Note: the PDK is modified. The flow below ran on ASAP7 with modified .lib files, in which the cells' delays, pin capacitances and power were randomly rescaled. The results are therefore not those of the original ASAP7. The other PDK files (.lef, .gds, wire RC) are unchanged.

`src/rtl/snake_pkg.sv`:
```
// Shared encodings for the snake body engine: FSM states, move directions
// and the reverse-direction helper used by the direction latch.
package snake_pkg;

  typedef enum logic [1:0] {
    ST_IDLE  = 2'd0,
    ST_PLAY  = 2'd1,
    ST_PAUSE = 2'd2,
    ST_GG    = 2'd3
  } state_t;

  typedef enum logic [1:0] {
    DIR_R = 2'd0,
    DIR_L = 2'd1,
    DIR_U = 2'd2,
    DIR_D = 2'd3
  } dir_t;

  // R<->L and U<->D differ only in bit 0
  function automatic dir_t opposite(input dir_t d);
    return dir_t'(d ^ 2'b01);
  endfunction

endpackage

```
`src/rtl/snake_tick_gen.sv`:
```
// Move-rate divider: counts enabled cycles 0..TICK_DIV-1 and flags the wrap
// cycle. The count freezes while disabled so a pause resumes mid-interval.
module snake_tick_gen #(
  parameter int TICK_DIV = 25000000
) (
  input  logic CLK,
  input  logic RESET,
  input  logic en,
  output logic step
);

  localparam int TW = (TICK_DIV > 2) ? $clog2(TICK_DIV) : 1;

  logic [TW-1:0] cnt;
  logic          wrap;

  assign wrap = (cnt == TW'(TICK_DIV - 1));
  assign step = en && wrap;

  // divider counter, advances only when enabled
  always_ff @(posedge CLK) begin
    if (RESET)   cnt <= '0;
    else if (en) cnt <= wrap ? '0 : cnt + TW'(1);
  end

endmodule

```
`src/rtl/snake_body_engine.sv`:
```
// Grid snake core: segment shift register, direction latch, growth,
// wall/self collision, game FSM and a registered per-cell query port.
// Build option: define WRAP_WALLS_EN to make the head wrap around the grid
// edges instead of ending the game on a wall.
module snake_body_engine
  import snake_pkg::*;
#(
  parameter int GRID_W   = 20,
  parameter int GRID_H   = 15,
  parameter int MAX_LEN  = 16,
  parameter int INIT_LEN = 4,
  parameter int TICK_DIV = 25000000,
  localparam int CW = $clog2((GRID_W > GRID_H) ? GRID_W : GRID_H),
  localparam int LW = $clog2(MAX_LEN + 1)
) (
  input  logic          CLK,
  input  logic          RESET,
  input  logic          btn_l,
  input  logic          btn_r,
  input  logic          btn_u,
  input  logic          btn_d,
  input  logic          start,
  input  logic          pause,
  input  logic [CW-1:0] food_x,
  input  logic [CW-1:0] food_y,
  input  logic [CW-1:0] qry_x,
  input  logic [CW-1:0] qry_y,
  output logic          qry_hit,
  output logic          qry_head,
  output logic [CW-1:0] head_x,
  output logic [CW-1:0] head_y,
  output logic [LW-1:0] length,
  output logic [1:0]    state,
  output logic          step,
  output logic          food_eaten
);

  typedef logic [MAX_LEN-1:0][CW-1:0] seg_arr_t;

  function automatic seg_arr_t init_x();
    seg_arr_t r;
    for (int i = 0; i < MAX_LEN; i++)
      r[i] = (i < INIT_LEN) ? CW'(GRID_W / 2 - i) : '0;
    return r;
  endfunction

  function automatic seg_arr_t init_y();
    seg_arr_t r;
    for (int i = 0; i < MAX_LEN; i++)
      r[i] = CW'(GRID_H / 2);
    return r;
  endfunction

  localparam seg_arr_t INIT_X = init_x();
  localparam seg_arr_t INIT_Y = init_y();

  state_t          st;
  dir_t            dir, last_dir, req, dir_nx;
  logic            req_vld;
  seg_arr_t        seg_x, seg_y;
  logic [LW-1:0]   len, len_lim;
  logic [CW-1:0]   nx, ny;
  logic            wall, blocked, eat, grow, collide, tick;
  logic [MAX_LEN-1:0] hit_self, q_m;

  assign head_x = seg_x[0];
  assign head_y = seg_y[0];
  assign length = len;
  assign state  = st;

  snake_tick_gen #(.TICK_DIV(TICK_DIV)) u_tick (
    .CLK  (CLK),
    .RESET(RESET),
    .en   (st == ST_PLAY),
    .step (tick)
  );

  // direction request: reversals of the last executed move are masked first, then L>R>U>D
  always_comb begin
    req_vld = 1'b1;
    req     = dir;
    if      (btn_l && opposite(DIR_L) != last_dir) req = DIR_L;
    else if (btn_r && opposite(DIR_R) != last_dir) req = DIR_R;
    else if (btn_u && opposite(DIR_U) != last_dir) req = DIR_U;
    else if (btn_d && opposite(DIR_D) != last_dir) req = DIR_D;
    else                                           req_vld = 1'b0;
    dir_nx = (st == ST_PLAY && req_vld) ? req : dir;
  end

  // candidate head cell; on an edge the wrapped cell is prepared and wall flags it
  always_comb begin
    nx   = seg_x[0];
    ny   = seg_y[0];
    wall = 1'b0;
    case (dir_nx)
      DIR_R: if (seg_x[0] == CW'(GRID_W - 1)) begin wall = 1'b1; nx = '0; end
             else nx = seg_x[0] + CW'(1);
      DIR_L: if (seg_x[0] == '0) begin wall = 1'b1; nx = CW'(GRID_W - 1); end
             else nx = seg_x[0] - CW'(1);
      DIR_U: if (seg_y[0] == '0) begin wall = 1'b1; ny = CW'(GRID_H - 1); end
             else ny = seg_y[0] - CW'(1);
      default: if (seg_y[0] == CW'(GRID_H - 1)) begin wall = 1'b1; ny = '0; end
               else ny = seg_y[0] + CW'(1);
    endcase
  end

`ifdef WRAP_WALLS_EN
  assign blocked = 1'b0;
`else
  assign blocked = wall;
`endif

  assign eat  = (nx == food_x) && (ny == food_y);
  assign grow = eat && (len < LW'(MAX_LEN));
  // the tail vacates its cell on a plain move, so it only blocks when growing
  assign len_lim = grow ? len : len - LW'(1);

  for (genvar i = 0; i < MAX_LEN; i++) begin : g_cmp
    assign hit_self[i] = (seg_x[i] == nx) && (seg_y[i] == ny) && (LW'(i) < len_lim);
    assign q_m[i]      = (seg_x[i] == qry_x) && (seg_y[i] == qry_y) && (LW'(i) < len);
  end

  assign collide = blocked || (|hit_self);

  // game FSM, body shift register and registered outputs
  always_ff @(posedge CLK) begin
    if (RESET) begin
      st         <= ST_IDLE;
      dir        <= DIR_R;
      last_dir   <= DIR_R;
      len        <= LW'(INIT_LEN);
      seg_x      <= INIT_X;
      seg_y      <= INIT_Y;
      step       <= 1'b0;
      food_eaten <= 1'b0;
      qry_hit    <= 1'b0;
      qry_head   <= 1'b0;
    end else begin
      step       <= 1'b0;
      food_eaten <= 1'b0;
      qry_hit    <= |q_m;
      qry_head   <= (seg_x[0] == qry_x) && (seg_y[0] == qry_y);
      case (st)
        ST_IDLE: if (start || btn_l || btn_r || btn_u || btn_d) st <= ST_PLAY;
        ST_PLAY: begin
          dir <= dir_nx;
          if (tick && collide) st <= ST_GG;
          else begin
            if (tick) begin
              seg_x      <= {seg_x[MAX_LEN-2:0], nx};
              seg_y      <= {seg_y[MAX_LEN-2:0], ny};
              len        <= len + LW'(grow);
              last_dir   <= dir_nx;
              step       <= 1'b1;
              food_eaten <= eat;
            end
            if (pause) st <= ST_PAUSE;
          end
        end
        ST_PAUSE: if (pause) st <= ST_PLAY;
        default: if (start) begin
          st       <= ST_IDLE;
          dir      <= DIR_R;
          last_dir <= DIR_R;
          len      <= LW'(INIT_LEN);
          seg_x    <= INIT_X;
          seg_y    <= INIT_Y;
        end
      endcase
    end
  end

endmodule

```
`config.mk`:
```
export PLATFORM = asap7
export DESIGN_NAME = snake_body_engine
export DESIGN_NICKNAME = d
export VERILOG_FILES = /design/src/rtl/snake_pkg.sv /design/src/rtl/snake_tick_gen.sv /design/src/rtl/snake_body_engine.sv
export SDC_FILE = /design/constraint.sdc
export NUM_CORES = 1
export LEC_CHECK = 0
export BUFFER_PORTS_ARGS = -buffer_cell BUFx2_ASAP7_75t_R
export CAP_MARGIN = 20
export CORE_AREA = 0.8 0.8 25 25.2
export CORNER = TC
export DETAILED_ROUTE_END_ITERATION = 10
export DIE_AREA = 0 0 25.8 26
export PLACE_DENSITY = 0.54
export SLEW_MARGIN = 20
export SYNTH_ARGS = -nofsm -noshare
export SYNTH_HDL_FRONTEND = slang
export SYNTH_SLANG_ARGS = --single-unit
export TC_NLDM_LIB_FILES = /design/modified/asap7sc7p5t_AO_RVT_TT_nldm_211120.lib /design/modified/asap7sc7p5t_INVBUF_RVT_TT_nldm_220122.lib /design/modified/asap7sc7p5t_OA_RVT_TT_nldm_211120.lib /design/modified/asap7sc7p5t_SIMPLE_RVT_TT_nldm_211120.lib /design/modified/asap7sc7p5t_SEQ_RVT_TT_nldm_220123.lib
```
`constraint.sdc`:
```
# times in ps, capacitances in fF
create_clock -name CLK -period 1661 [get_ports CLK]
set_input_delay 249.15 -clock CLK [delete_from_list [all_inputs] [get_ports CLK]]
set_output_delay 249.15 -clock CLK [all_outputs]
set_load 1 [all_outputs]
```
`asap7_excerpts/config.mk`:
```
# From asap7/config.mk (excerpt)
# A value set with ?= is a default, which the design's own settings replace.
export DONT_USE_CELLS          = *x1p*_ASAP7* *xp*_ASAP7*
export DONT_USE_CELLS          += SDF* ICG*
export PLACE_DENSITY ?= 0.60
export MIN_ROUTING_LAYER       ?= M2
export MIN_CLK_ROUTING_LAYER   ?= M4
export MAX_ROUTING_LAYER       ?= M7
```
`asap7_excerpts/tech.lef`:
```
# From asap7/lef/asap7_tech_1x_201209.lef (excerpt)
LAYER M1
  TYPE ROUTING ;
  DIRECTION VERTICAL ;
  PITCH 0.036 ;
  WIDTH 0.018 ;
END M1
LAYER M2
  TYPE ROUTING ;
  DIRECTION HORIZONTAL ;
  WIDTH 0.018 ;
  PITCH 0.045 0.036 ;
END M2
LAYER M3
  TYPE ROUTING ;
  DIRECTION VERTICAL ;
  PITCH 0.036 ;
  WIDTH 0.018 ;
END M3
LAYER M4
  TYPE ROUTING ;
  DIRECTION HORIZONTAL ;
  PITCH 0.048 ;
  WIDTH 0.024 ;
END M4
LAYER M5
  TYPE ROUTING ;
  DIRECTION VERTICAL ;
  PITCH 0.048 ;
  WIDTH 0.024 ;
END M5
LAYER M6
  TYPE ROUTING ;
  DIRECTION HORIZONTAL ;
  PITCH 0.064 ;
  WIDTH 0.032 ;
END M6
LAYER M7
  TYPE ROUTING ;
  DIRECTION VERTICAL ;
  PITCH 0.064 ;
  WIDTH 0.032 ;
  TYPE ROUTING ;
  DIRECTION VERTICAL ;
END M7
# From asap7/lef/asap7sc7p5t_28_R_1x_220121a.lef (excerpt)
SITE asap7sc7p5t
  CLASS CORE ;
  SIZE 0.054 BY 0.270 ;
END asap7sc7p5t
```
`asap7_excerpts/setRC.tcl`:
```
# From asap7/setRC.tcl (excerpt)
# Resistance in kohm and capacitance in fF, per um of wire. Final timing uses extracted values instead.
set_layer_rc -layer M2 -resistance 4.62311E-02 -capacitance 1.84542E-01
set_layer_rc -layer M3 -resistance 3.63251E-02 -capacitance 1.53955E-01
set_layer_rc -layer M4 -resistance 2.03083E-02 -capacitance 1.89434E-01
set_layer_rc -layer M5 -resistance 1.93005E-02 -capacitance 1.71593E-01
set_layer_rc -layer M6 -resistance 1.18619E-02 -capacitance 1.76146E-01
set_layer_rc -layer M7 -resistance 1.25311E-02 -capacitance 1.47030E-01
set_wire_rc -signal -resistance 3.23151E-02 -capacitance 1.73323E-01
set_wire_rc -clock -resistance 5.13971E-02 -capacitance 1.44549E-01
```
`asap7_excerpts/modified/cells.lib`:
```
/* modified .lib: these are not the original PDK's values */
/* Excerpt of the modified library that the flow read. Cells: for some kinds of gate, the type with
   the most total area after synthesis of run 1. Some cells of the worst setup path after synthesis
   of run 1 are included. Some of that path's arcs have their delay table, with only the index
   points near the path's slews and loads. Of an arc's conditions, only those that set its delay on
   the path are kept. The other tables are samples, cut to their first index points. Units and
   nominal conditions, the same in each file, are given once. Everything else is left out. */
/* /design/modified/asap7sc7p5t_AO_RVT_TT_nldm_211120.lib (modified) */
library (asap7sc7p5t_AO_RVT_TT_nldm_211120) {
  delay_model : table_lookup;
  capacitive_load_unit (1,ff);
  leakage_power_unit : "1pW";
  time_unit : "1ps";
  voltage_unit : "1V";
  input_threshold_pct_fall : 50;
  input_threshold_pct_rise : 50;
  nom_voltage : 0.7;
  output_threshold_pct_fall : 50;
  output_threshold_pct_rise : 50;
  slew_lower_threshold_pct_fall : 10;
  slew_lower_threshold_pct_rise : 10;
  slew_upper_threshold_pct_fall : 90;
  slew_upper_threshold_pct_rise : 90;
  lu_table_template (delay_template_7x7_x1) {
    variable_1 : input_net_transition;
    variable_2 : total_output_net_capacitance;
  }
  cell (AO21x1_ASAP7_75t_R) {
    area : 0.08748;
    leakage_power () {
      value : 116.48;
    }
    pin (Y) {
      direction : output;
      function : "(A1 * A2) + (B)";
    }
    pin (A1) {
      direction : input;
      capacitance : 0.594947;
    }
    pin (A2) {
      direction : input;
      capacitance : 0.609921;
    }
    pin (B) {
      direction : input;
      capacitance : 0.610689;
    }
  }
  cell (AO22x2_ASAP7_75t_R) {
    area : 0.1458;
    pin (Y) {
      direction : output;
      function : "(A1 * A2) + (B1 * B2)";
      timing () {
        related_pin : "B2";
        timing_sense : positive_unate;
        timing_type : combinational;
        when : "(!A1 * A2 * B1)";
        cell_fall (delay_template_7x7_x1) {
          index_1 ("20, 40");
          index_2 ("1.44, 2.88, 5.76");
          values ( \
            "36.6482, 40.949, 48.0736", \
            "44.2201, 48.5428, 55.6602" \
          );
        }
      }
    }
    pin (A1) {
      direction : input;
      capacitance : 0.545908;
    }
    pin (A2) {
      direction : input;
      capacitance : 0.597785;
    }
    pin (B1) {
      direction : input;
      capacitance : 0.584337;
    }
    pin (B2) {
      direction : input;
      capacitance : 0.625833;
    }
  }
}
/* /design/modified/asap7sc7p5t_INVBUF_RVT_TT_nldm_220122.lib (modified) */
library (asap7sc7p5t_INVBUF_RVT_TT_nldm_211120) {
  lu_table_template (delay_template_7x7_x1) {
    variable_1 : input_net_transition;
    variable_2 : total_output_net_capacitance;
  }
  cell (BUFx2_ASAP7_75t_R) {
    area : 0.0729;
    leakage_power () {
      value : 94.1339;
    }
    pin (Y) {
      direction : output;
      function : "A";
    }
    pin (A) {
      direction : input;
      capacitance : 0.512908;
    }
  }
  cell (BUFx4f_ASAP7_75t_R) {
    area : 0.11664;
    pin (Y) {
      direction : output;
      function : "A";
      timing () {
        related_pin : "A";
        timing_sense : positive_unate;
        timing_type : combinational;
        cell_rise (delay_template_7x7_x1) {
          index_1 ("10, 20, 40");
          index_2 ("2.88, 5.76, 11.52");
          values ( \
            "25.5782, 30.268, 38.7967", \
            "30.2397, 34.8727, 43.3503", \
            "37.4416, 42.2199, 50.8054" \
          );
        }
      }
    }
    pin (A) {
      direction : input;
      capacitance : 0.964022;
    }
  }
  cell (INVx1_ASAP7_75t_R) {
    area : 0.04374;
    leakage_power () {
      value : 50.1356;
    }
    pin (Y) {
      direction : output;
      function : "!A";
      timing () {
        related_pin : "A";
        timing_sense : negative_unate;
        timing_type : combinational;
        cell_rise (delay_template_7x7_x1) {
          index_1 ("5, 10, 20");
          index_2 ("0.72, 1.44, 2.88");
          values ( \
            "5.87108, 8.36506, 13.2392", \
            "7.39446, 9.87351, 14.716", \
            "9.85422, 12.9783, 17.9899" \
          );
        }
      }
    }
    pin (A) {
      direction : input;
      capacitance : 0.898896;
    }
  }
}
/* /design/modified/asap7sc7p5t_OA_RVT_TT_nldm_211120.lib (modified) */
library (asap7sc7p5t_OA_RVT_TT_nldm_211120) {
  lu_table_template (delay_template_7x7_x1) {
    variable_1 : input_net_transition;
    variable_2 : total_output_net_capacitance;
  }
  power_lut_template (power_template_7x7_x1) {
    variable_1 : input_transition_time;
    variable_2 : total_output_net_capacitance;
  }
  cell (OA211x2_ASAP7_75t_R) {
    area : 0.11664;
    leakage_power () {
      value : 196.473;
    }
    pin (Y) {
      direction : output;
      function : "(A1 * B * C) + (A2 * B * C)";
      internal_power () {
        related_pin : "C";
        when : "(!A1 * A2 * B)";
        rise_power (power_template_7x7_x1) {
          index_1 ("5, 10, 20");
          index_2 ("1.44, 2.88");
          values ( \
            "0.16603, 0.171484", \
            "0.164291, 0.169868", \
            "0.163053, 0.168202" \
          );
        }
      }
    }
    pin (A1) {
      direction : input;
      capacitance : 0.492973;
    }
    pin (A2) {
      direction : input;
      capacitance : 0.522077;
    }
    pin (B) {
      direction : input;
      capacitance : 0.39775;
    }
    pin (C) {
      direction : input;
      capacitance : 0.408499;
    }
  }
  cell (OA21x2_ASAP7_75t_R) {
    area : 0.10206;
    pin (Y) {
      direction : output;
      function : "(A1 * B) + (A2 * B)";
      timing () {
        related_pin : "A1";
        timing_sense : positive_unate;
        timing_type : combinational;
        cell_rise (delay_template_7x7_x1) {
          index_1 ("20, 40");
          index_2 ("1.44, 2.88");
          values ( \
            "24.0431, 27.4092", \
            "29.2213, 32.6602" \
          );
        }
      }
    }
    pin (A1) {
      direction : input;
      capacitance : 0.560231;
    }
    pin (A2) {
      direction : input;
      capacitance : 0.59074;
    }
    pin (B) {
      direction : input;
      capacitance : 0.578381;
    }
  }
}
/* /design/modified/asap7sc7p5t_SIMPLE_RVT_TT_nldm_211120.lib (modified) */
library (asap7sc7p5t_SIMPLE_RVT_TT_nldm_211120) {
  lu_table_template (delay_template_7x7_x1) {
    variable_1 : input_net_transition;
    variable_2 : total_output_net_capacitance;
  }
  power_lut_template (power_template_7x7_x1) {
    variable_1 : input_transition_time;
    variable_2 : total_output_net_capacitance;
  }
  cell (AND2x2_ASAP7_75t_R) {
    area : 0.08748;
    leakage_power () {
      value : 122.825;
    }
    pin (Y) {
      direction : output;
      function : "(A * B)";
      timing () {
        related_pin : "B";
        timing_sense : positive_unate;
        timing_type : combinational;
        cell_fall (delay_template_7x7_x1) {
          index_1 ("5, 10, 20");
          index_2 ("1.44, 2.88");
          values ( \
            "16.1565, 18.7868", \
            "17.5932, 20.2381", \
            "20.7166, 23.3443" \
          );
        }
      }
    }
    pin (A) {
      direction : input;
      capacitance : 0.497826;
    }
    pin (B) {
      direction : input;
      capacitance : 0.542112;
    }
  }
  cell (NAND2x1_ASAP7_75t_R) {
    area : 0.08748;
    leakage_power () {
      value : 126.817;
    }
    pin (Y) {
      direction : output;
      function : "(!A) + (!B)";
      timing () {
        related_pin : "A";
        timing_sense : negative_unate;
        timing_type : combinational;
        cell_rise (delay_template_7x7_x1) {
          index_1 ("5, 10");
          index_2 ("0.72, 1.44");
          values ( \
            "9.13185, 11.7403", \
            "10.6414, 13.3355" \
          );
        }
      }
    }
    pin (A) {
      direction : input;
      capacitance : 1.04959;
    }
    pin (B) {
      direction : input;
      capacitance : 1.04975;
    }
  }
  cell (NOR2x1_ASAP7_75t_R) {
    area : 0.08748;
    leakage_power () {
      value : 121.453;
    }
    pin (Y) {
      direction : output;
      function : "(!A * !B)";
    }
    pin (A) {
      direction : input;
      capacitance : 1.38188;
    }
    pin (B) {
      direction : input;
      capacitance : 1.40371;
    }
  }
  cell (NOR2x2_ASAP7_75t_R) {
    area : 0.1458;
    pin (Y) {
      direction : output;
      function : "(!A * !B)";
      timing () {
        related_pin : "B";
        timing_sense : negative_unate;
        timing_type : combinational;
        cell_rise (delay_template_7x7_x1) {
          index_1 ("20, 40, 80");
          index_2 ("1.44, 2.88, 5.76");
          values ( \
            "16.0324, 20.6529, 28.1061", \
            "20.4113, 26.4395, 36.0542", \
            "25.9437, 34.2255, 47.3028" \
          );
        }
      }
    }
    pin (A) {
      direction : input;
      capacitance : 2.66449;
    }
    pin (B) {
      direction : input;
      capacitance : 2.83015;
    }
  }
  cell (OR3x1_ASAP7_75t_R) {
    area : 0.08748;
    leakage_power () {
      value : 91.8714;
    }
    pin (Y) {
      direction : output;
      function : "(A) + (B) + (C)";
    }
    pin (A) {
      direction : input;
      capacitance : 0.822198;
    }
    pin (B) {
      direction : input;
      capacitance : 0.768756;
    }
    pin (C) {
      direction : input;
      capacitance : 0.769154;
    }
  }
  cell (OR5x1_ASAP7_75t_R) {
    area : 0.11664;
    pin (Y) {
      direction : output;
      function : "(A) + (B) + (C) + (D) + (E)";
      timing () {
        related_pin : "C";
        timing_sense : positive_unate;
        timing_type : combinational;
        cell_fall (delay_template_7x7_x1) {
          index_1 ("10, 20, 40, 80");
          index_2 ("2.88, 5.76");
          values ( \
            "52.5691, 63.7283", \
            "54.4981, 65.6446", \
            "58.1283, 69.2811", \
            "64.463, 75.7354" \
          );
        }
      }
    }
    pin (A) {
      direction : input;
      capacitance : 0.718159;
    }
    pin (B) {
      direction : input;
      capacitance : 0.652837;
    }
    pin (C) {
      direction : input;
      capacitance : 0.650528;
    }
    pin (D) {
      direction : input;
      capacitance : 0.651404;
    }
    pin (E) {
      direction : input;
      capacitance : 0.703262;
    }
  }
  cell (XNOR2x1_ASAP7_75t_R) {
    area : 0.17496;
    pin (Y) {
      direction : output;
      function : "(A * B) + (!A * !B)";
      timing () {
        related_pin : "B";
        timing_sense : positive_unate;
        timing_type : combinational;
        when : "A";
        cell_fall (delay_template_7x7_x1) {
          index_1 ("10, 20");
          index_2 ("0.72, 1.44");
          values ( \
            "25.8877, 29.1557", \
            "30.6396, 33.9128" \
          );
        }
      }
    }
    pin (A) {
      direction : input;
      capacitance : 1.86906;
    }
    pin (B) {
      direction : input;
      capacitance : 1.86511;
    }
  }
  cell (XNOR2x2_ASAP7_75t_R) {
    area : 0.16038;
    leakage_power () {
      value : 314.594;
    }
    pin (Y) {
      direction : output;
      function : "(A * B) + (!A * !B)";
      internal_power () {
        related_pin : "B";
        when : "!A";
        rise_power (power_template_7x7_x1) {
          index_1 ("5, 10");
          index_2 ("1.44, 2.88, 5.76");
          values ( \
            "0.563145, 0.572158, 0.581016", \
            "0.558592, 0.567232, 0.575765" \
          );
        }
      }
    }
    pin (A) {
      direction : input;
      capacitance : 1.19637;
    }
    pin (B) {
      direction : input;
      capacitance : 1.15663;
    }
  }
}
/* /design/modified/asap7sc7p5t_SEQ_RVT_TT_nldm_220123.lib (modified) */
library (asap7sc7p5t_SEQ_RVT_TT_nldm_220123) {
  lu_table_template (delay_template_7x7) {
    variable_1 : input_net_transition;
    variable_2 : total_output_net_capacitance;
  }
  power_lut_template (passive_power_template_7x1) {
    variable_1 : input_transition_time;
  }
  cell (DFFHQNx1_ASAP7_75t_R) {
    area : 0.2916;
    leakage_power () {
      value : 321.632;
    }
    pin (QN) {
      direction : output;
      function : "IQN";
      timing () {
        related_pin : "CLK";
        timing_sense : non_unate;
        timing_type : rising_edge;
        cell_rise (delay_template_7x7) {
          index_1 ("5, 10");
          index_2 ("0.72, 1.44");
          values ( \
            "67.0464, 74.0147", \
            "69.5142, 76.4903" \
          );
        }
      }
    }
    pin (CLK) {
      direction : input;
      capacitance : 0.693115;
      internal_power () {
        when : "(!D * !QN)";
        fall_power (passive_power_template_7x1) {
          index_1 ("5, 10, 20");
          values ( \
            "0.4935, 0.490548, 0.485475" \
          );
        }
      }
    }
    pin (D) {
      direction : input;
      capacitance : 0.81588;
    }
    ff (IQN,IQNN) {
      clocked_on : "CLK";
      next_state : "!D";
    }
  }
}
```
Results with the modified .lib:
Cells and area after synthesis of run 1, for the excerpt's cell types

Cells by type:

| cell type        | number | area (µm²) |
|---|---|---|
| DFFHQNx1         | 200    | 58.320 |
| XNOR2x2          | 294    | 47.152 |
| OA211x2          | 119    | 13.880 |
| OR3x1            | 124    | 10.848 |
| BUFx2            | 136    | 9.914 |
| AND2x2           | 89     | 7.786 |
| INVx1            | 152    | 6.648 |
| AO21x1           | 73     | 6.386 |
| OA21x2           | 48     | 4.899 |
| NOR2x1           | 53     | 4.636 |
| OR5x1            | 34     | 3.966 |
| NAND2x1          | 40     | 3.499 |
| BUFx4f           | 3      | 0.350 |
| XNOR2x1          | 1      | 0.175 |
| AO22x2           | 1      | 0.146 |
| NOR2x2           | 1      | 0.146 |
| other types (31) | 434    | 52.867 |
| total            | 1802   | 231.618 |

Cell delays on the worst setup path before layout of run 1

Ideal clock, no wire load.

Kind: input to register
Arrival at the input port: 249.2 ps

Arc by arc:

| cell type | pins  | edge in and out | input transition (ps) | load capacitance (fF) | cell delay (ps) | output arrival (ps) |
|---|---|---|---|---|---|---|
| AND2x2    | B->Y  | fall->fall      | 0.0                   | 0.61                  | 13.2            | 262.4 |
| AO21x1    | B->Y  | fall->fall      | 6.3                   | 1.44                  | 29.8            | 292.1 |
| AO221x2   | C->Y  | fall->fall      | 17.9                  | 3.42                  | 54.8            | 346.9 |
| OA211x2   | B->Y  | fall->fall      | 26.5                  | 1.15                  | 38.9            | 385.8 |
| BUFx6f    | A->Y  | fall->fall      | 13.6                  | 6.97                  | 31.0            | 416.8 |
| OR4x1     | B->Y  | fall->fall      | 17.8                  | 2.38                  | 42.7            | 459.5 |
| AO22x2    | B2->Y | fall->fall      | 24.0                  | 2.25                  | 40.6            | 500.1 |
| BUFx12f   | A->Y  | fall->fall      | 18.4                  | 10.25                 | 32.3            | 532.4 |
| XNOR2x1   | B->Y  | fall->fall      | 16.2                  | 1.30                  | 31.5            | 563.9 |
| OR5x1     | C->Y  | fall->fall      | 21.1                  | 3.44                  | 56.9            | 620.7 |
| AO221x2   | A1->Y | fall->fall      | 33.0                  | 2.87                  | 55.8            | 676.5 |
| BUFx6f    | A->Y  | fall->fall      | 24.2                  | 7.68                  | 36.7            | 713.2 |
| OR4x1     | A->Y  | fall->fall      | 19.3                  | 0.77                  | 32.9            | 746.1 |
| OR3x1     | C->Y  | fall->fall      | 13.5                  | 0.39                  | 26.5            | 772.6 |
| OA211x2   | B->Y  | fall->fall      | 9.4                   | 1.08                  | 33.1            | 805.7 |
| AND4x2    | D->Y  | fall->fall      | 13.3                  | 6.22                  | 25.9            | 831.6 |
| NOR2x2    | B->Y  | fall->rise      | 20.9                  | 2.12                  | 18.4            | 850.0 |
| BUFx4f    | A->Y  | rise->rise      | 22.1                  | 8.55                  | 39.7            | 889.8 |
| BUFx3     | A->Y  | rise->rise      | 32.2                  | 6.15                  | 43.4            | 933.2 |
| OA21x2    | A1->Y | rise->rise      | 31.8                  | 0.82                  | 25.6            | 958.8 |

Arrival: 958.8 ps
Data required time: 1634.0 ps
Slack: 675.3 ps

Results with the modified .lib:
==> out/metrics.cfg, run 1 <==
[synthesis]
ys_types=47
yosysSeqAreaShare_pct=25.18
synthSimpleGateAreaFrac_pct=23.69
synth_nets=1830
synth-main-ff-cell=DFFHQNx1
yosys_warnings=1
synth_compound_area_share_pct=19.71
syn_area_per_cell_sq_um=0.1285
synth_fa_ha_area_share_pct=0
ys_ff_latch=200
async_flop_share_pct=0
syn-cell-area_sq_um=231.6
synth_xor_area_share_pct=22.23
synth_comb_area_leader=simple AND/OR/NAND/NOR gates
synth_cells=1802

[worst_hold_path]
hold_path_class=reg2reg

[cts]
clockBufferDepth=2
htree_levels=4
cts_buffers=17
cts_tree=built
post_cts_resized=0
clock-root-buffer=BUFx8
hold_buffers=0
post-cts-setup-buffers=0
clkLatencyLatePin_ps=125
clk_pin_slew_ps=25
clock_sinks=200

[power_and_ir_drop]
leakage_nw=269.7
fin_total_pwr_uw=375.4
seqPwrFrac_pct=33.8
power_per_cell_area_nw_per_um2=1579
switchingPower_uw=131.4
p_comb_share_pct=24.4
p_clk_share_pct=41.8
p_sw_share_pct=34.99
ir_worst_vdd_uv=855.9
internal-power_uw=243.8

[detailed_routing]
wl_per_cell_um=3.501
drt_iter0_drc=364
dr.pass1.iters=4
m4WireLength_um=577
antenna_left=0
drc_errors=0
routed_wl_mm=6.691
via_count=17160
vias_per_cell=8.978
drt-m2-wl_mm=2.707
dr_wl_m3_mm=3.321

[setup_path]
critPathMaxFanout=112
endpoint=seg_x[49]
critical_path_required_ps=1774
critPathCaptureType=flip-flop
worstPathBufferInverterCount=3
critPathMaxStageDelay_ps=122
worstSetupPathType=reg2reg
path_depth=17
cp_cell_sequence=AND2x2 -> AO31x2 -> NAND2x1 -> AOI211x1 -> AO22x2 -> XNOR2x1 -> OR5x1 -> NOR2x1 -> AO21x1 -> AOI22x1 -> AND5x1 -> AND4x2 -> NOR2x2 -> BUFx12f -> BUFx12f -> BUFx24 -> OA211x2
regToRegEndpoint=seg_x[49]
setup.worst_path.start=state[1]
cp_top_family=simple AND/OR/NAND/NOR gates
slowest_stage=DFFHQNx1
start_kind=flip-flop
crit_path_frequent_cell=BUFx12f
ff2ff_setup_slack_ps=387
reg2regPathDepth=17
r2r-start=state[1]
critical_path_arrival_ps=1387

[layout]
final_layout_size_suffix_gt1_share_pct=41.77
n_antenna_cell=0
nets=1746
fillCellCount=2900
syn2layout_area_growth_pct=2.619
fin_cells=1911
final_common_cell=XNOR2x2
final_cell_mix=XNOR2x2, DFFHQNx1, INVx1
register_area_sq_um=58.32
multi_input_area_sq_um=152.0

[sta]
fin_crit_sh_pct=76.70
skew_ps=12.14
drv_slew=0
rsz0062_at_grt=no
fin_ws_ps=387.1
setup_viol_count_final=0
fin_setup_tns_ps=0
hold_viol=0
hold_ws_ps=83.08
finalCriticalPeriod_ps=1274
tightest_slew_ps=266.0
fmax_mhz=785.0
relSlewSlack_pct=16.88

[floorplan]
fp.dieH_um=26
core_sq_um=586.6
die_w_um=25.80
dieArea_sq_um=670.8
core.rowCount=90
io_pins=49
initial_utilization_pct=39.49

[outcome]
status=complete, no violations

[global_routing]
grt_pass1_wl_mm=9.431
globalRouteTotalUtil_pct=11.77
grt_pass1_vias=14520
grt_max_degree=113
overflow=0

[place]
place_inst=1875
port_buffers=48
gp_congestion=0.5758
dp_slack_ps=353.0
dpl.hpwl_mm=4.629

[flow_run]
drv_cap=0

-- cells by family after synthesis --
group           after synthesis
simple gates                572
flops                       200
xor+xnor                    321
buf+inv                     324
compound gates              385
-- power groups by stage --
stage,clock network [mW],logic (mW),registers [mW]
global placement,0,0.0898,0.132
floorplan,0,0.0806,0.131
CTS,0.158,0.0903,0.127
detailed placement,0,0.0901,0.132
global route,0.163,0.0942,0.127
finish,0.157,0.0917,0.127
-- per-stage QoR --
step	instance area, sq um	util [%]
after floorplan	231.6	-
after global placement	227.6	38.80
after detailed placement	228.1	38.89
after CTS	236.2	40.26
after global routing	237.7	40.52
final	237.7	40.52
-- synthesized netlist by cell type, types with 52 or more instances --
cell type	n	share of area (%)
NOR2x1	53	2.0
OA211x2	119	6.0
AND3x1	61	2.3
BUFx2	136	4.3
OR4x1	69	3.0
AND4x1	52	2.3
INVx1	152	2.9
AOI21x1	53	2.7
DFFHQNx1	200	25
OR3x1	124	4.7
XNOR2x2	294	20
AND2x2	89	3.4
AO21x1	73	2.8
-- metal layers --
metal	up-vias	part of all wire [%]	global-route usage, %
M5	0	1.3	1.789
M7	-	0	0
M6	0	0	0
M4	54	8.6	2.452
M1	6111	-	-
M3	1079	50	24.02
M2	9913	40	28.59
-- layout make-up --
cell class	count	share of cell area [%]
clock inverter	8	0.6318
timing repair buffer	68	3.079
tap	180	2.208
multi-input combinational	1278	63.96
clock buffer	24	2.760
sequential	200	24.54
inverter	153	2.828
-- worst register-to-register path: stages (launching register included) --
cell	delay, ps
DFFHQNx1	122
AND2x2	93
AO31x2	90
NAND2x1	48
AOI211x1	56
AO22x2	82
XNOR2x1	52
OR5x1	62
NOR2x1	58
AO21x1	48
AOI22x1	34
AND5x1	43
AND4x2	101
NOR2x2	91
BUFx12f	63
BUFx12f	46
BUFx24	65
OA211x2	110
-- worst min path at each step --
stage,cells past startpoint,to,slack (ps),from
after detailed placement,2,u_tick.cnt[5],84,u_tick.cnt[5]
after CTS,2,u_tick.cnt[5],84,u_tick.cnt[5]
final,2,u_tick.cnt[5],83,u_tick.cnt[5]
after global routing,2,u_tick.cnt[5],88,u_tick.cnt[5]
after floorplan,2,u_tick.cnt[5],81,u_tick.cnt[5]
after global placement,2,u_tick.cnt[5],83,u_tick.cnt[5]
-- sequential cells by signal (all words and copies together) (netlist names) --
register    count
qry_hit         1
food_eaten      1
length          5
qry_head        1
seg_x          75
last_dir        2
head_y          5
u_tick.cnt     25
step            1
state           2
dir             2
head_x          5
seg_y          75
No activity file was read; power rests on OpenSTA's default activity.
==> inputs of run 2 (changes only) <==
- ABC_AREA: unset -> 1
- CORE_AREA: 0.8 0.8 25 25.2 -> 0.8 0.8 24.7 24.9
- DIE_AREA: 0 0 25.8 26 -> 0 0 25.5 25.7
- PLACE_DENSITY: 0.54 -> 0.56
- clock period: 1661 -> 1080 ps (I/O delays scaled with it)
Results with the modified .lib:
==> out/metrics.cfg, run 2 <==
[synthesis]
synth_cells=1864  ; +3.4%
synth_nets=1892  ; +3.4%
synth_area_leaders=DFFHQNx1, XOR2x2, NAND2x1, AND3x1, OAI21x1
ys_ff_latch=200  ; unchanged
yosys_warnings=1  ; unchanged
async_flop_share_pct=0  ; unchanged
yosysSeqAreaShare_pct=25.77  ; +0.59 points
synth-main-ff-cell=DFFHQNx1
synth_most_common_cell=NAND2x1
ys_types=36  ; -23%
yosysTopAreaCell=DFFHQNx1
syn_area_per_cell_sq_um=0.1214  ; -5.5%
syn-cell-area_sq_um=226.3  ; -2.3%
synthTopCellsByCount=NAND2x1, AND3x1, XOR2x2
synth_top_area_share_pct=25.77  ; +0.59 points

[floorplan]
initial_utilization_pct=39.46  ; about the same
io_pins=49  ; unchanged
dieArea_sq_um=655.4  ; -2.3%
die_w_um=25.50  ; -1.2%
fp.dieH_um=25.70  ; -1.2%
core.rowCount=89  ; -1.1%
core_sq_um=573.5  ; -2.2%

[setup_path]
critPathCaptureType=flip-flop
critPathMaxFanout=90  ; -20%
critical_path_arrival_ps=1169  ; -218 ps
worstSetupPathType=reg2reg
critical_path_required_ps=1192  ; -582 ps
reg2regPathDepth=27  ; +10
start_kind=flip-flop

[global_routing]
grt_pass1_vias=13890  ; -4.4%
grt_pass1_wl_mm=8.543  ; -9.4%
grt_max_degree=165  ; +46%
overflow=0  ; unchanged
globalRouteTotalUtil_pct=10.89  ; -0.88 points

[sta]
fin_crit_sh_pct=97.89  ; +21 points
drv_slew=0  ; unchanged
fmax_mhz=945.9  ; +20%
hold_viol=0  ; unchanged
fin_setup_tns_ps=0  ; unchanged
relSlewSlack_pct=22.43  ; +5.6 points
rsz0062_at_grt=no
fin_ws_ps=22.78  ; -364.3 ps
finalCriticalPeriod_ps=1057  ; -216.7 ps
skew_ps=12.89  ; +0.7532 ps
tightest_slew_ps=248.2  ; -17.77 ps
setup_viol_count_final=0  ; unchanged

[detailed_routing]
vias_per_cell=7.952  ; -11%
wl_per_cell_um=2.993  ; -15%
drc_errors=0  ; unchanged
drt_iter0_drc=303  ; -17%
antenna_left=0  ; unchanged
dr.pass1.iters=4  ; unchanged
routed_wl_mm=5.950  ; -11%
via_count=15810  ; -7.9%

[cts]
htree_levels=4  ; unchanged
clockBufferDepth=2  ; unchanged
post_cts_resized=0  ; unchanged
clkLatencyLatePin_ps=124  ; about the same
cts_buffers=17  ; unchanged
clock_sinks=200  ; unchanged
post-cts-setup-buffers=0  ; unchanged
clk_pin_slew_ps=25  ; about the same
hold_buffers=0  ; unchanged
clock-root-buffer=BUFx8
cts_tree=built

[flow_run]
drv_cap=0  ; unchanged

[layout]
nets=1825  ; +4.5%
final_common_cell=NAND2x1
n_antenna_cell=0  ; unchanged
largestRegisters=seg_x x75, seg_y x75, u_tick.cnt x25
final_cell_mix=NAND2x1, AND3x1, XOR2x2
final_layout_size_suffix_gt1_share_pct=29.56  ; -12 points
fillCellCount=2836  ; -2.2%
syn2layout_area_growth_pct=2.338
final_util_pct=40.38  ; -0.14 points
fin_cells=1988  ; +4.0%

[worst_hold_path]
whs_path_depth=2  ; unchanged
hold_path_class=in2reg

[place]
gp_congestion=0.6389  ; +11%
place_inst=1954  ; +4.2%
dp_slack_ps=108.6  ; -244.4 ps
port_buffers=48  ; unchanged
dpl.hpwl_mm=4.161  ; -10%

[power_and_ir_drop]
power_per_cell_area_nw_per_um2=5157  ; +230%
ir_worst_vdd_uv=1445  ; +69%
leakage_nw=251.0  ; -7.0%
fin_total_pwr_mw=1.194  ; +220%

[outcome]
status=complete, no violations

==> run 2: cell count changes in the layout (fill, tap and decap cells not counted), sizes merged, moves of 41 or more <==
cell and change:
OAI21 +67, AO21 -42, OA211 -110, XNOR2 -265, XOR2 +211, AND3 +184, NAND2 +278, AOI21 -41
OR4 -66, OR3 -53, NOR2 -49
==> run 2: metrics by stage <==
| step | instance area (sq um) | hold WS, ps |
|---|---|---|
| finish | 231.6 | 69.48 |
| global route | 231.6 | 58.88 |
| CTS | 230.7 | 61.14 |
| detailed placement | 223.1 | 82.62 |
| global placement | 223.1 | 80.40 |
| floorplan | 226.3 | 78.67 |
==> run 2: final cells by class <==
| type | count | area (sq um) | area share, % |
|---|---|---|---|
| clock buffer | 24 | 6.707 | 2.896 |
| timing repair buffer | 62 | 6.007 | 2.594 |
| sequential | 200 | 58.32 | 25.18 |
| tap | 178 | 5.190 | 2.241 |
| clock inverter | 8 | 0.9331 | 0.4029 |
| inverter | 189 | 8.442 | 3.645 |
| multi-input combinational | 1327 | 146.0 | 63.04 |
==> run 2: path summary, 6_finish.rpt <==
kind | startpoint | endpoint | slack (ps)
setup / recovery | last_dir[0] | seg_y[10] | 23
hold / removal | RESET | state[0] | 69
setup reg to reg | last_dir[0] | seg_y[10] | 23
hold reg to reg | u_tick.cnt[24] | u_tick.cnt[24] | 82
==> run 2: cells by family (layout without fill, tap and decap cells) <==
| kind of cell | count (synthesis) | count (layout) | synth area share (%) |
|---|---|---|---|
| and+or+nand+nor | 875 | 875 | 36.14 |
| buffers and inverters | 337 | 283 | 9.722 |
| xor gates and xnor gates | 267 | 267 | 18.92 |
| DFF | 200 | 200 | 25.77 |
| AOI/OAI and AO/OA | 185 | 185 | 9.445 |
==> run 2: metal layers <==
metal	up-vias	global-route usage, %	routed length [um]
M7	-	0	0
M6	0	0	0
M5	0	2.209	114
M4	87	2.773	458
M3	815	22.08	2958
M2	8979	25.79	2418
M1	5928	-	-
==> run 2: worst max-delay path: stages (launching register included) <==
cell and delay, ps:
DFFHQNx1 111, OAI21x1 44, AOI21x1 24, OAI21x1 74
INVx3 55, OAI21x1 37, OAI21x1 17, OAI21x1 62
INVx2 34, NAND2x1 18, NAND2x1 8, AND2x2 24
NAND2x2 17, OAI21x1 23, NAND2x1 31, NAND2x1 19
OAI21x1 16, INVx1 10, NAND2x1 10, AND2x2 18
NAND3x1 12, OAI21x1 24, NAND2x2 19, BUFx24 42
BUFx24 49, BUFx24 73, AND2x2 52, OR3x1 27
==> run 2: report_power, final <==
group	leakage, nW	switching [mW]	total [mW]	internal [mW]
combinational	182	0.325	0.659	0.333
sequential	61.1	0.0594	0.300	0.240
clock	8.10	0.119	0.236	0.118
total	251	0.504	1.19	0.691
